## config.mk

```make
export PLATFORM = asap7
export DESIGN_NAME = exception_commit_ctrl
export DESIGN_NICKNAME = d
export VERILOG_FILES = /design/src/rtl/exception_commit_ctrl.sv
export SDC_FILE = /design/constraint.sdc
export NUM_CORES = 1
export LEC_CHECK = 0
export ABC_CLOCK_PERIOD_IN_PS = 640
export BUFFER_PORTS_ARGS = -buffer_cell BUFx2_ASAP7_75t_R
export CORE_MARGIN = 2.5
export CORE_UTILIZATION = 51
export CORNER = WC
export DETAILED_ROUTE_END_ITERATION = 12
export GPL_TIMING_DRIVEN = 0
export PLACE_DENSITY = 0.83
export SYNTH_ARGS = -nofsm -noshare
export SYNTH_HDL_FRONTEND = slang
export SYNTH_SLANG_ARGS = --single-unit
```

## constraint.sdc

```tcl
# times in ps, capacitances in fF
create_clock -name clk -period 640 [get_ports clk]
set_input_delay 64 -clock clk [delete_from_list [all_inputs] [get_ports clk]]
set_output_delay 64 -clock clk [all_outputs]
set_load 3 [all_outputs]
```

## src/rtl/exception_commit_ctrl.sv

```systemverilog
// exception_commit_ctrl: sequences exception/ERET commit after the MEM-stage
// decoder resolves a trap. The controller waits out any MEM-stage cache stall,
// then gives CP0 a one-cycle update together with a pipeline flush. After that
// it holds a PC redirect until instruction fetch accepts it.
// Optional feature: define EXC_COMMIT_CNT_EN to enable the exc_count counter
// of non-ERET exceptions taken. When it is undefined, exc_count is tied to 0.
module exception_commit_ctrl #(
    parameter int              PC_W       = 32,
    parameter logic [PC_W-1:0] EXC_VECTOR = 32'hBFC0_0380
) (
    input  logic            clk,
    input  logic            rst,
    input  logic            exc_valid,
    input  logic            exc_eret,
    input  logic [4:0]      exc_code,
    input  logic [PC_W-1:0] exc_pc,
    input  logic            exc_is_ds,
    input  logic [PC_W-1:0] exc_badvaddr,
    input  logic [PC_W-1:0] cp0_epc,
    input  logic            mem_stall,
    input  logic            if_redir_ready,
    output logic            busy,
    output logic            flush_all,
    output logic            redir_valid,
    output logic [PC_W-1:0] redir_target,
    output logic            cp0_exc_we,
    output logic            cp0_eret_we,
    output logic [4:0]      cp0_exc_code,
    output logic            cp0_bd,
    output logic [PC_W-1:0] cp0_epc_wdata,
    output logic            cp0_badv_we,
    output logic [PC_W-1:0] cp0_badv_wdata,
    output logic [31:0]     exc_count
);

    typedef enum logic [1:0] {
        IDLE     = 2'd0,
        COMMIT   = 2'd1,
        REDIRECT = 2'd2
    } state_t;

    state_t          state_q;
    state_t          next_state;
    logic            accept;
    logic            eret_q;
    logic [4:0]      code_q;
    logic            bd_q;
    logic [PC_W-1:0] epc_wdata_q;
    logic [PC_W-1:0] badv_q;
    logic [PC_W-1:0] target_q;

    // A trap is taken only from IDLE, and only once the MEM stage is no longer frozen
    assign accept = (state_q == IDLE) && exc_valid && !mem_stall;

    // State register; reset drops any pending commit or redirect immediately
    always_ff @(posedge clk or posedge rst) begin
        if (rst) begin
            state_q <= IDLE;
        end else begin
            state_q <= next_state;
        end
    end

    // Snapshot the trap at acceptance so later changes on the inputs are ignored
    always_ff @(posedge clk or posedge rst) begin
        if (rst) begin
            eret_q      <= 1'b0;
            code_q      <= '0;
            bd_q        <= 1'b0;
            epc_wdata_q <= '0;
            badv_q      <= '0;
            target_q    <= '0;
        end else if (accept) begin
            eret_q      <= exc_eret;
            code_q      <= exc_code;
            bd_q        <= exc_is_ds;
            epc_wdata_q <= exc_is_ds ? (exc_pc - PC_W'(4)) : exc_pc;
            badv_q      <= exc_badvaddr;
            target_q    <= exc_eret ? cp0_epc : EXC_VECTOR;
        end
    end

    // Next-state and Moore strobe decode; every output depends only on registered state
    always_comb begin
        next_state  = state_q;
        busy        = 1'b0;
        flush_all   = 1'b0;
        redir_valid = 1'b0;
        cp0_exc_we  = 1'b0;
        cp0_eret_we = 1'b0;
        cp0_badv_we = 1'b0;
        case (state_q)
            IDLE: begin
                if (exc_valid && !mem_stall) begin
                    next_state = COMMIT;
                end
            end
            COMMIT: begin
                busy       = 1'b1;
                flush_all  = 1'b1;
                next_state = REDIRECT;
                if (eret_q) begin
                    cp0_eret_we = 1'b1;
                end else begin
                    cp0_exc_we  = 1'b1;
                    cp0_badv_we = (code_q == 5'd4) || (code_q == 5'd5);
                end
            end
            REDIRECT: begin
                busy        = 1'b1;
                redir_valid = 1'b1;
                if (if_redir_ready) begin
                    next_state = IDLE;
                end
            end
            default: begin
                next_state = IDLE;
            end
        endcase
    end

    assign redir_target   = target_q;
    assign cp0_exc_code   = code_q;
    assign cp0_bd         = bd_q;
    assign cp0_epc_wdata  = epc_wdata_q;
    assign cp0_badv_wdata = badv_q;

`ifdef EXC_COMMIT_CNT_EN
    logic [31:0] count_q;

    // Count each non-ERET commit; the counter wraps naturally at 2^32
    always_ff @(posedge clk or posedge rst) begin
        if (rst) begin
            count_q <= '0;
        end else if ((state_q == COMMIT) && !eret_q) begin
            count_q <= count_q + 32'd1;
        end
    end

    assign exc_count = count_q;
`else
    assign exc_count = 32'd0;
`endif

endmodule

```

==> flow_summary.yaml, run 1 <==
final_layout:
  final_core_area_utilization: 0.711
  post_route_cells_drive_above_1_share: 0.470
  finish.instance_area_um2: 108
  final_cell_count_no_fill: 1055
  antenna-diode-count: 0
  area.growth.synth_to_final_pct: 34.7
  design.final.nets: 1068
  n_fill_cell: 865
logic_synthesis:
  synth_seq_area_share: 0.497
  syn-mean-instance-area_um2: 0.136
  yosys.area_share.xor_xnor: 0.0261
  ys_seq_elements: 105
  synth-warning-count: 1
  synthAdderAreaFrac: 0
  synth_compound_gate_area_share: 0.158
  synth_comb_area_leader: "simple AND/OR/NAND/NOR gates"
  synth_instances: 589
  number_of_distinct_library_cells_after_synthesis: 23
  synth_area_um2: 80.0
  yosys.area_share.simple: 0.191
timing:
  final-max-slew-violation-count: 0
  finalSetupViolCount: 0
  final_worst_path_period_need_ps: 506
  final.setup_skew_ps: 6.20
  maxClockFrequency_mhz: 1980
  max_slew_margin: 0.707
  tightest_slew_ps: 93.7
  hold_violations: 0
  rsz0062_at_grt: "no"
  holdWs_ps: 7.85
  final.period_utilization: 0.791
placed_design:
  port_buffers: 214
  gp_routability_congestion: 0.573
  detailed_place.area_um2: 105
  detailedPlacementHpwl_um: 1940
  placedCellCount: 1031
worst_setup_path:
  worst_path_largest_cell_delay_ps: 105
  timing.critical_path.from_type: "flop"
  criticalPathCategory: "reg -> reg"
  r2r_cells: 7
  critPathCaptureType: "flop"
  crit_buf_inv: 5
  timing.critical_path.cells: "INVx1 > OR4x1 > BUFx2 > INVx1 > BUFx2 > BUFx2 > OA21x2"
  worstSetupPathDepth: 7
  critical_path_peak_fanout: 10
  cpMaxStageDelayCell: "DFFASRHQNx1_ASAP7_75t_R"
  critPathArrivalTime_ps: 576
  critical_path.most_common_cell: "BUFx2_ASAP7_75t_R"
  cp.required_ps: 710
  critPathTopFamily: "buffers and inverters"
detailed_routing:
  drt_pass1_iterations: 4
  wire_length_after_detailed_routing_um: 2350
  post_route_drc_violation_count: 0
  wl_m2_um: 735
  routed-via-count: 6551
  via_density: 6.21
  m4_length_um: 421
  wire_per_inst_um: 2.23
  m3RoutedLength_um: 972
  postRouteAntennaNets: 0
  dr.first_iter.drc_count: 132
outcome:
  run_status: "complete, no violations"
grt:
  grt_overflow_total: 0
  grt_max_degree: 37
  first_global_vias: 6030
  grt_util_all_layers: 0.0898
  grt_first_pass_wirelength_um: 3410
power_and_ir_drop:
  cellLeakagePower_nw: 1060
  power_density_over_the_cells_nw_per_um2: 4500
  vdd.ir_drop.worst_v: 0.00133
clock_network:
  buffers_inserted_during_post_cts_setup_optimization: 0
  insertion_delay_ps: 97
  cts_buffers: 9
  clock_sink_count: 105
  clkSlewWorstSetupHoldPaths_ps: 45
  cts_buffer_depth: 2
  htree_levels: 3
  cts_root_buffer: "BUFx4_ASAP7_75t_R"
  cts_tree: "done"
worst_hold_path:
  worst_hold_path_type: "in -> reg"
  holdPathStages: 3
floorplanning:
  floorplan.die.width_um: 17.5
  rows: 45
  starting_utilization_of_the_core_area: 0.528
  design.die.area_um2: 307
  io_pins: 248
  core_region_area_um2: 152
  floorplan.die.height_um: 17.5
job:
  cap_violations: 0
==> worst paths after layout <==
check / slack [ps] / end / from
worst min register to register: 85 / cp0_epc_wdata[3]$_DFFE_PP0P_ / cp0_epc_wdata[3]$_DFFE_PP0P_
worst min-delay path: 8 / redir_target[0]$_DFFE_PP0P_ / cp0_epc[0]
worst max-delay path: 134 / cp0_badv_wdata[0]$_DFFE_PP0P_ / state_q[1]$_DFFE_PP0P_
min in group asynchronous: 23 / cp0_badv_wdata[31]$_DFFE_PP0P_ / rst
worst max register to register: 134 / cp0_badv_wdata[0]$_DFFE_PP0P_ / state_q[1]$_DFFE_PP0P_
max in group asynchronous: 489 / cp0_epc_wdata[3]$_DFFE_PP0P_ / rst
==> cell usage after synthesis (all sizes together) <==
| cell type | n | area [µm²] |
|---|---|---|
| AND2 | 4 | 0.350 |
| AND3 | 25 | 2.19 |
| AND5 | 1 | 0.117 |
| AO21 | 22 | 1.92 |
| AOI21 | 4 | 0.467 |
| AOI221 | 1 | 0.204 |
| BUF | 66 | 5.03 |
| DFFASRHQN | 105 | 39.8 |
| INV | 117 | 5.12 |
| NAND2 | 31 | 2.71 |
| NOR2 | 8 | 0.700 |
| OA21 | 73 | 7.45 |
| OA211 | 5 | 0.583 |
| OA31 | 6 | 1.31 |
| OAI21 | 6 | 0.700 |
| OR2 | 45 | 3.94 |
| OR3 | 30 | 2.62 |
| OR4 | 19 | 1.94 |
| OR5 | 6 | 0.700 |
| TIEHI | 1 | 0.0437 |
| TIELO | 1 | 0.0437 |
| XNOR2 | 13 | 2.08 |
==> metrics by stage <==
step                      worst slack [ps]  setup TNS [ps]  power (mW)
final                                  134               0       0.485
after detailed placement               143               0       0.403
after floorplan                       82.4               0       0.334
after global placement               -82.6           -8202       0.400
after global routing                   117               0       0.503
after CTS                              134               0       0.488
==> layout make-up <==
type | instances | area, µm² | share of cell area
Sequential cell | 105 | 39.8 | 0.369
Multi-Input combinational cell | 299 | 30.0 | 0.278
Timing Repair Buffer | 225 | 17.1 | 0.159
Tie cell | 137 | 5.99 | 0.0556
Inverter | 117 | 5.16 | 0.0479
Buffer | 66 | 5.03 | 0.0467
Tap cell | 90 | 2.62 | 0.0244
Clock buffer | 11 | 1.33 | 0.0123
Clock inverter | 5 | 0.700 | 0.00649
==> report_power, final <==
part | internal [mW] | switching, mW | leakage, nW
clock | 0.0345 | 0.0526 | 32.5
combinational | 0.0893 | 0.107 | 761
sequential | 0.185 | 0.0156 | 270
==> state kept, by name, indices dropped and copies added (netlist names) <==
signal	flops
state_q	2
redir_target	32
cp0_epc_wdata	32
cp0_exc_code	5
eret_q	1
cp0_badv_wdata	32
cp0_bd	1
==> what timing repair did <==
action / 4_1_cts / 5_1_grt
gates resized for setup: 0 / 0
hold buffers: 3 / 5
hold endpoints to repair: 7 / 5
==> worst register-to-register path: cells and delay by family, from the launching register on <==
kind	cells	stage delay (ps)
and+or+nand+nor	1	53
AOI/OAI and AO/OA	1	47
DFF	1	105
buffers and inverters	5	275
==> cell families after synthesis <==
group / count (synthesis)
other: 2
xor gates and xnor gates: 13
DFF: 105
AOI/OAI and AO/OA: 117
buffers and inverters: 183
and+or+nand+nor: 169
==> cells in the final DEF (no fill, tap or decap) <==
master,n
TIEHIx1_ASAP7_75t_R,105
OA21x2_ASAP7_75t_R,73
AO21x1_ASAP7_75t_R,22
OR5x1_ASAP7_75t_R,6
AND2x2_ASAP7_75t_R,4
INVx1_ASAP7_75t_R,116
BUFx4_ASAP7_75t_R,9
OA31x2_ASAP7_75t_R,6
BUFx6f_ASAP7_75t_R,3
BUFx2_ASAP7_75t_R,285
AND3x1_ASAP7_75t_R,25
CKINVDCx8_ASAP7_75t_R,1
INVx4_ASAP7_75t_R,2
OR4x1_ASAP7_75t_R,19
INVx3_ASAP7_75t_R,1
NAND2x1_ASAP7_75t_R,31
INVx6_ASAP7_75t_R,1
AOI21x1_ASAP7_75t_R,4
AOI221x1_ASAP7_75t_R,1
NOR2x1_ASAP7_75t_R,8
BUFx16f_ASAP7_75t_R,3
OR2x2_ASAP7_75t_R,45
TIELOx1_ASAP7_75t_R,32
DFFASRHQNx1_ASAP7_75t_R,105
OR3x1_ASAP7_75t_R,30
XNOR2x2_ASAP7_75t_R,13
OAI21x1_ASAP7_75t_R,6
AND5x1_ASAP7_75t_R,1
OA211x2_ASAP7_75t_R,5
INVx5_ASAP7_75t_R,1
BUFx10_ASAP7_75t_R,2
==> metal layers <==
| layer | part of all wire | vias to the layer above | track usage |
|---|---|---|---|
| M1 | - | 2434 | - |
| M4 | 0.18 | 152 | 0.0624 |
| M7 | 0 | - | 0 |
| M6 | 0 | 0 | 0 |
| M3 | 0.41 | 548 | 0.158 |
| M5 | 0.093 | 0 | 0.0527 |
| M2 | 0.31 | 3417 | 0.174 |
Power figures use the tool's default switching activity.
==> run 2, diff against run 1 <==
--- a/config.mk
+++ b/config.mk
@@ -5,7 +5,7 @@
 export SDC_FILE = /design/constraint.sdc
 export NUM_CORES = 1
 export LEC_CHECK = 0
-export ABC_CLOCK_PERIOD_IN_PS = 640
+export ABC_CLOCK_PERIOD_IN_PS = 490
 export BUFFER_PORTS_ARGS = -buffer_cell BUFx2_ASAP7_75t_R
 export CORE_MARGIN = 2.5
 export CORE_UTILIZATION = 51
==> constraint.sdc (replaced) <==
# times in ps, capacitances in fF
create_clock -name clk -period 490 [get_ports clk]
set_input_delay 49 -clock clk [delete_from_list [all_inputs] [get_ports clk]]
set_output_delay 49 -clock clk [all_outputs]
set_load 3 [all_outputs]
==> run 2 against run 1 <==
Cell area is 3.3% higher. Non-clock buffer count is 55 higher. Worst hold slack worse by 1.8 ps. Cell count is 5.2% higher. Flip-flop and latch count stayed put. Sequential share of layout area is 1.2 points lower. Clock skew is 0.29 ps lower. Critical path depth stayed put. Largest cell class unchanged. Highest routed layer unchanged.
==> flow_summary.yaml, run 2 (synthesis results as in run 1) <==
grt:
  grt_overflow_total: 0
  grt_util_all_layers: 0.0917
  grt_max_degree: 42
  gr-max-usage-layer: "M2"
  grt_use_m2: 0.184
  globalRoutem4Util: 0.0559
  first_global_vias: 6311
  grt_first_pass_wirelength_um: 3530
  use_m3: 0.167
worst_setup_path:
  criticalPathCategory: "reg -> reg"
  r2r_slack_ps: 27
  worst_path_largest_cell_delay_ps: 95
  crit_buf_inv: 4
  critPathCaptureType: "flop"
  timing.critical_path.from_type: "flop"
  cp.required_ps: 562
  critPathTopFamily: "buffers and inverters"
  critical_path.most_common_cell: "BUFx2_ASAP7_75t_R"
  critical_path_peak_fanout: 10
  timing.critical_path.cells: "INVx1 > OR4x1 > BUFx2 > BUFx2 > BUFx2 > NAND2x1 > OA31x2"
  critPathArrivalTime_ps: 535
  cpMaxStageDelayCell: "DFFASRHQNx1_ASAP7_75t_R"
placed_design:
  detailed_place.area_um2: 105
  gp_routability_congestion: 0.585
  detailedPlacementHpwl_um: 1880
  pre_cts_slack_ps: 1.19
  port_buffers: 214
timing:
  final.setup_skew_ps: 5.91
  hold_violations: 0
  postLayoutSetupSlackWorst_ps: 26.7
  final-max-slew-violation-count: 0
  max_slew_margin: 0.700
  tightest_slew_ps: 95.9
  finalSetupViolCount: 0
  rsz0062_at_grt: "no"
  finalSetupTns_ps: 0
  final.period_utilization: 0.946
  maxClockFrequency_mhz: 2160
  final_worst_path_period_need_ps: 463
floorplanning:
  floorplan.die.height_um: 17.5
  floorplan.die.width_um: 17.5
  rows: 45
  design.die.area_um2: 307
  starting_utilization_of_the_core_area: 0.528
  core_region_area_um2: 152
  io_pins: 248
clock_network:
  cts_buffer_depth: 2
  insertion_delay_ps: 96
  buffers_inserted_during_post_cts_setup_optimization: 0
  cts_tree: "done"
  clkSlewWorstSetupHoldPaths_ps: 48
  cts_buffers: 9
  clock_sink_count: 105
  htree_levels: 3
  cts_root_buffer: "BUFx4_ASAP7_75t_R"
detailed_routing:
  routed-via-count: 6798
  m4_length_um: 386
  postRouteAntennaNets: 0
  wl_m2_um: 792
  wire_per_inst_um: 2.17
  wire_length_after_detailed_routing_um: 2410
  dr.first_iter.drc_count: 98
  m3RoutedLength_um: 1020
  drt_pass1_iterations: 4
  via_density: 6.12
  post_route_drc_violation_count: 0
power_and_ir_drop:
  cellLeakagePower_nw: 1110
  vdd.ir_drop.worst_v: 0.00198
  power_density_over_the_cells_nw_per_um2: 5720
final_layout:
  post_route_cells_drive_above_1_share: 0.500
  finish.instance_area_um2: 111
  final_core_area_utilization: 0.734
  layout.cells.most_common_list: "BUFx2_ASAP7_75t_R (341), INVx1_ASAP7_75t_R (115), DFFASRHQNx1_ASAP7_75t_R (105), TIEHIx1_ASAP7_75t_R (105), OA21x2_ASAP7_75t_R (73)"
  area.growth.synth_to_final_pct: 39.1
  mostFrequentLayoutCell: "BUFx2_ASAP7_75t_R"
  antenna-diode-count: 0
  design.final.nets: 1123
worst_hold_path:
  worst_hold_path_type: "in -> reg"
outcome:
  run_status: "complete, no violations"
job:
  cap_violations: 0
## run 2: layout make-up
| type | instances | area, µm² |
|---|---|---|
| plain buffers | 66 | 5.04 |
| clock buffers | 11 | 1.20 |
| clock inverters | 5 | 0.569 |
| fillers | 842 | 40.2 |
| inverters | 117 | 5.19 |
| multi-input cells | 299 | 30.0 |
| flip-flops and latches | 105 | 39.8 |
| well taps | 90 | 2.62 |
| tie cells | 137 | 5.99 |
| repair buffers | 280 | 20.9 |
## run 2: worst register-to-register path: cells and delay by family (launching register included)
family | cells | stage delay, ps
buffers and inverters | 4 | 211
DFF | 1 | 95
and+or+nand+nor | 2 | 89
AOI/OAI and AO/OA | 1 | 44
## run 2: worst paths after layout
check / cells past startpoint / endpoint / start
max: 7 / cp0_epc_wdata[27]$_DFFE_PP0P_ / state_q[0]$_DFFE_PP0P_
min: 4 / cp0_epc_wdata[2]$_DFFE_PP0P_ / exc_is_ds
max reg2reg: 7 / cp0_epc_wdata[27]$_DFFE_PP0P_ / state_q[0]$_DFFE_PP0P_
min reg2reg: 1 / cp0_epc_wdata[3]$_DFFE_PP0P_ / cp0_epc_wdata[3]$_DFFE_PP0P_
max in group asynchronous: 6 / cp0_epc_wdata[4]$_DFFE_PP0P_ / rst
min in group asynchronous: 4 / cp0_badv_wdata[7]$_DFFE_PP0P_ / rst
## run 2: where the power goes
group / internal, mW / switching [mW] / total, mW
logic: 0.121 / 0.143 / 0.264
clock network: 0.0405 / 0.0701 / 0.111
registers: 0.241 / 0.0200 / 0.262
total: 0.402 / 0.233 / 0.636
## run 2: through the flow
| step | std cells | power, mW | hold WS (ps) |
|---|---|---|---|
| 2_1_floorplan | 724 | 0.435 | 65.7 |
| 3_3_place_gp | 1028 | 0.521 | 84.7 |
| 3_5_place_dp | 1030 | 0.524 | 78.3 |
| 4_1_cts | 1104 | 0.637 | 0.360 |
| 5_1_grt | 1110 | 0.659 | -0.275 |
| 6_report | 1110 | 0.636 | 6.02 |
## run 2: timing repair
item                                   in CTS  in global routing
hold buffers                               58                  6
gates cloned                                0                  0
endpoints found under the hold margin      82                  6
pin swaps                                   0                  0
gates resized for setup                     1                  1
setup endpoints to repair                  40                 49
## run 2: per-layer routing
metal  vias up  part of all wire
M7           -                 0
M4         148              0.16
M5           0             0.090
M2        3533              0.33
M1        2544                 -
M6           0                 0
M3         573              0.42
==> run 3, diff against run 2 <==
--- a/config.mk
+++ b/config.mk
@@ -8,11 +8,12 @@
 export ABC_CLOCK_PERIOD_IN_PS = 490
 export BUFFER_PORTS_ARGS = -buffer_cell BUFx2_ASAP7_75t_R
 export CORE_MARGIN = 2.5
-export CORE_UTILIZATION = 51
+export CORE_UTILIZATION = 40
 export CORNER = WC
+export CTS_CLUSTER_SIZE = 28
 export DETAILED_ROUTE_END_ITERATION = 12
 export GPL_TIMING_DRIVEN = 0
-export PLACE_DENSITY = 0.83
+export PLACE_DENSITY = 0.68
 export SYNTH_ARGS = -nofsm -noshare
 export SYNTH_HDL_FRONTEND = slang
 export SYNTH_SLANG_ARGS = --single-unit
==> run 3 against run 2 <==
Sequential share of layout area decreased by 0.34 points. Die area up 19%. Setup slack lost 2.6 ps. Clock-buffer cell count up 1. Non-clock buffer count grew 3. Global-route usage is 1.5 points lower. First-iteration DRC count rose by 79%. Flip-flop and latch count unchanged. Register-to-register slack got worse by 3 ps. Critical path type unchanged.
==> flow_summary.yaml, run 3 (synthesis results as in run 1) <==
timing:
  final.setup_skew_ps: 7.14
  rsz0062_at_grt: "no"
  maxClockFrequency_mhz: 2150
  finalSetupViolCount: 0
  max_slew_margin: 0.692
  postLayoutSetupSlackWorst_ps: 24.1
  final.period_utilization: 0.951
  final-max-slew-violation-count: 0
  hold_violations: 0
  final_worst_path_period_need_ps: 466
  tightest_slew_ps: 98.4
worst_setup_path:
  critPathArrivalTime_ps: 536
  cp.required_ps: 560
  rr_endpoint: "cp0_exc_code[4]$_DFFE_PP0P_"
  criticalPathCategory: "reg -> reg"
  critical_path_peak_fanout: 10
  critPathCaptureType: "flop"
  timing.critical_path.from_type: "flop"
  r2r_slack_ps: 24
  r2r_cells: 7
  rr_startpoint: "state_q[0]$_DFFE_PP0P_"
final_layout:
  finish.instance_area_um2: 112
  layout.cells.most_common_list: "BUFx2_ASAP7_75t_R (342), INVx1_ASAP7_75t_R (115), DFFASRHQNx1_ASAP7_75t_R (105), TIEHIx1_ASAP7_75t_R (105), OA21x2_ASAP7_75t_R (73)"
  n_fill_cell: 1124
  final_core_area_utilization: 0.579
  mostFrequentLayoutCell: "BUFx2_ASAP7_75t_R"
  final_cell_count_no_fill: 1125
  design.final.nets: 1126
  sequential_cell_area_um2: 39.8
  area_used_by_multi_input_combinational_logic_um2: 30.0
  post_route_cells_drive_above_1_share: 0.501
  antenna-diode-count: 0
  area.growth.synth_to_final_pct: 40.4
clock_network:
  htree_levels: 3
  cts_buffer_depth: 2
  clock_sink_count: 105
  insertion_delay_ps: 97
  cts_buffers: 9
  cts_root_buffer: "BUFx4_ASAP7_75t_R"
  cts_tree: "done"
  clkSlewWorstSetupHoldPaths_ps: 46
detailed_routing:
  routed-via-count: 6710
  drt_pass1_iterations: 4
  via_density: 5.96
  dr.first_iter.drc_count: 175
  postRouteAntennaNets: 0
  wire_length_after_detailed_routing_um: 2410
  wire_per_inst_um: 2.14
  post_route_drc_violation_count: 0
power_and_ir_drop:
  power_density_over_the_cells_nw_per_um2: 5670
  vdd.ir_drop.worst_v: 0.00168
  cellLeakagePower_nw: 1120
  post-layout-total-power_uw: 637
job:
  cap_violations: 0
floorplanning:
  floorplan.die.width_um: 19.1
  floorplan.die.height_um: 19.1
  rows: 51
  design.die.area_um2: 366
  starting_utilization_of_the_core_area: 0.412
  core_region_area_um2: 194
  io_pins: 248
placed_design:
  pre_cts_slack_ps: -8.14
  placedCellCount: 1043
  detailedPlacementHpwl_um: 1970
  gp_routability_congestion: 0.559
  port_buffers: 214
  detailed_place.area_um2: 106
grt:
  grt_util_all_layers: 0.0770
  grt_overflow_total: 0
  grt_max_degree: 31
  grt_first_pass_wirelength_um: 3520
  first_global_vias: 6299
worst_hold_path:
  min_delay_worst_endpoint: "cp0_epc_wdata[2]$_DFFE_PP0P_"
  holdPathStages: 4
  worstHoldStart: "exc_is_ds"
  worst_hold_path_type: "in -> reg"
outcome:
  run_status: "complete, no violations"
[run 3: changes by cell type in the layout (fill, tap and decap cells not counted)]
cell	previous run	this run
BUFx2_ASAP7_75t_R	341	342
INVx6_ASAP7_75t_R	1	0
INVx4_ASAP7_75t_R	0	2
INVx8_ASAP7_75t_R	1	0
BUFx8_ASAP7_75t_R	0	1
CKINVDCx6p67_ASAP7_75t_R	0	1
INVx5_ASAP7_75t_R	4	2
BUFx3_ASAP7_75t_R	1	2
BUFx16f_ASAP7_75t_R	2	3
[run 3: metal layers]
metal,vias up,track usage,wire [µm]
M4,155,0.0452,326
M1,2550,-,-
M7,-,0,3
M5,2,0.0427,218
M3,485,0.141,1020
M2,3516,0.152,842
M6,2,0,0
[run 3: worst max path at each step]
| stage | start | endpoint |
|---|---|---|
| global route | state_q[0]$_DFFE_PP0P_ | cp0_exc_code[4]$_DFFE_PP0P_ |
| detailed placement | state_q[0]$_DFFE_PP0P_ | cp0_badv_wdata[20]$_DFFE_PP0P_ |
| global placement | state_q[1]$_DFFE_PP0P_ | cp0_badv_wdata[3]$_DFFE_PP0P_ |
| finish | state_q[0]$_DFFE_PP0P_ | cp0_exc_code[4]$_DFFE_PP0P_ |
| CTS | state_q[0]$_DFFE_PP0P_ | cp0_epc_wdata[27]$_DFFE_PP0P_ |
| floorplan | exc_pc[7] | cp0_epc_wdata[30]$_DFFE_PP0P_ |
[run 3: repair_timing]
| action | CTS | global route |
|---|---|---|
| hold endpoints to repair | 83 | 4 |
| cloned | 0 | 0 |
| hold buffers | 62 | 4 |
| setup buffers | 0 | 0 |
| endpoints found under the setup margin | 41 | 1 |
| resized for setup | 2 | 1 |
[run 3: stage by stage]
stage,hold slack [ps],setup TNS (ps)
2_1_floorplan,65.7,0
3_5_place_dp,76.7,-243
3_3_place_gp,83.6,-424
4_1_cts,0.155,0
5_1_grt,0.490,0
6_report,6.57,0
[run 3: final cells by class]
type	count	area share
Clock inverter	4	0.00558
Inverter	117	0.0462
Tap cell	102	0.0265
Timing Repair Buffer	283	0.190
Buffer	66	0.0450
Sequential cell	105	0.354
Clock buffer	12	0.0122
Multi-Input combinational cell	299	0.267
Tie cell	137	0.0533
[run 3: where the power goes]
part / total [mW] / internal (mW) / switching, mW
Sequential: 0.261 / 0.241 / 0.0196
Clock: 0.113 / 0.0440 / 0.0685
Combinational: 0.263 / 0.121 / 0.141
[run 3: worst max-delay path: stages (launching register included)]
cell and delay [ps]:
DFFASRHQNx1_ASAP7_75t_R 97, INVx1_ASAP7_75t_R 28, OR4x1_ASAP7_75t_R 57, BUFx2_ASAP7_75t_R 53, INVx2_ASAP7_75t_R 36, BUFx2_ASAP7_75t_R 56, BUFx2_ASAP7_75t_R 61, OA21x2_ASAP7_75t_R 44
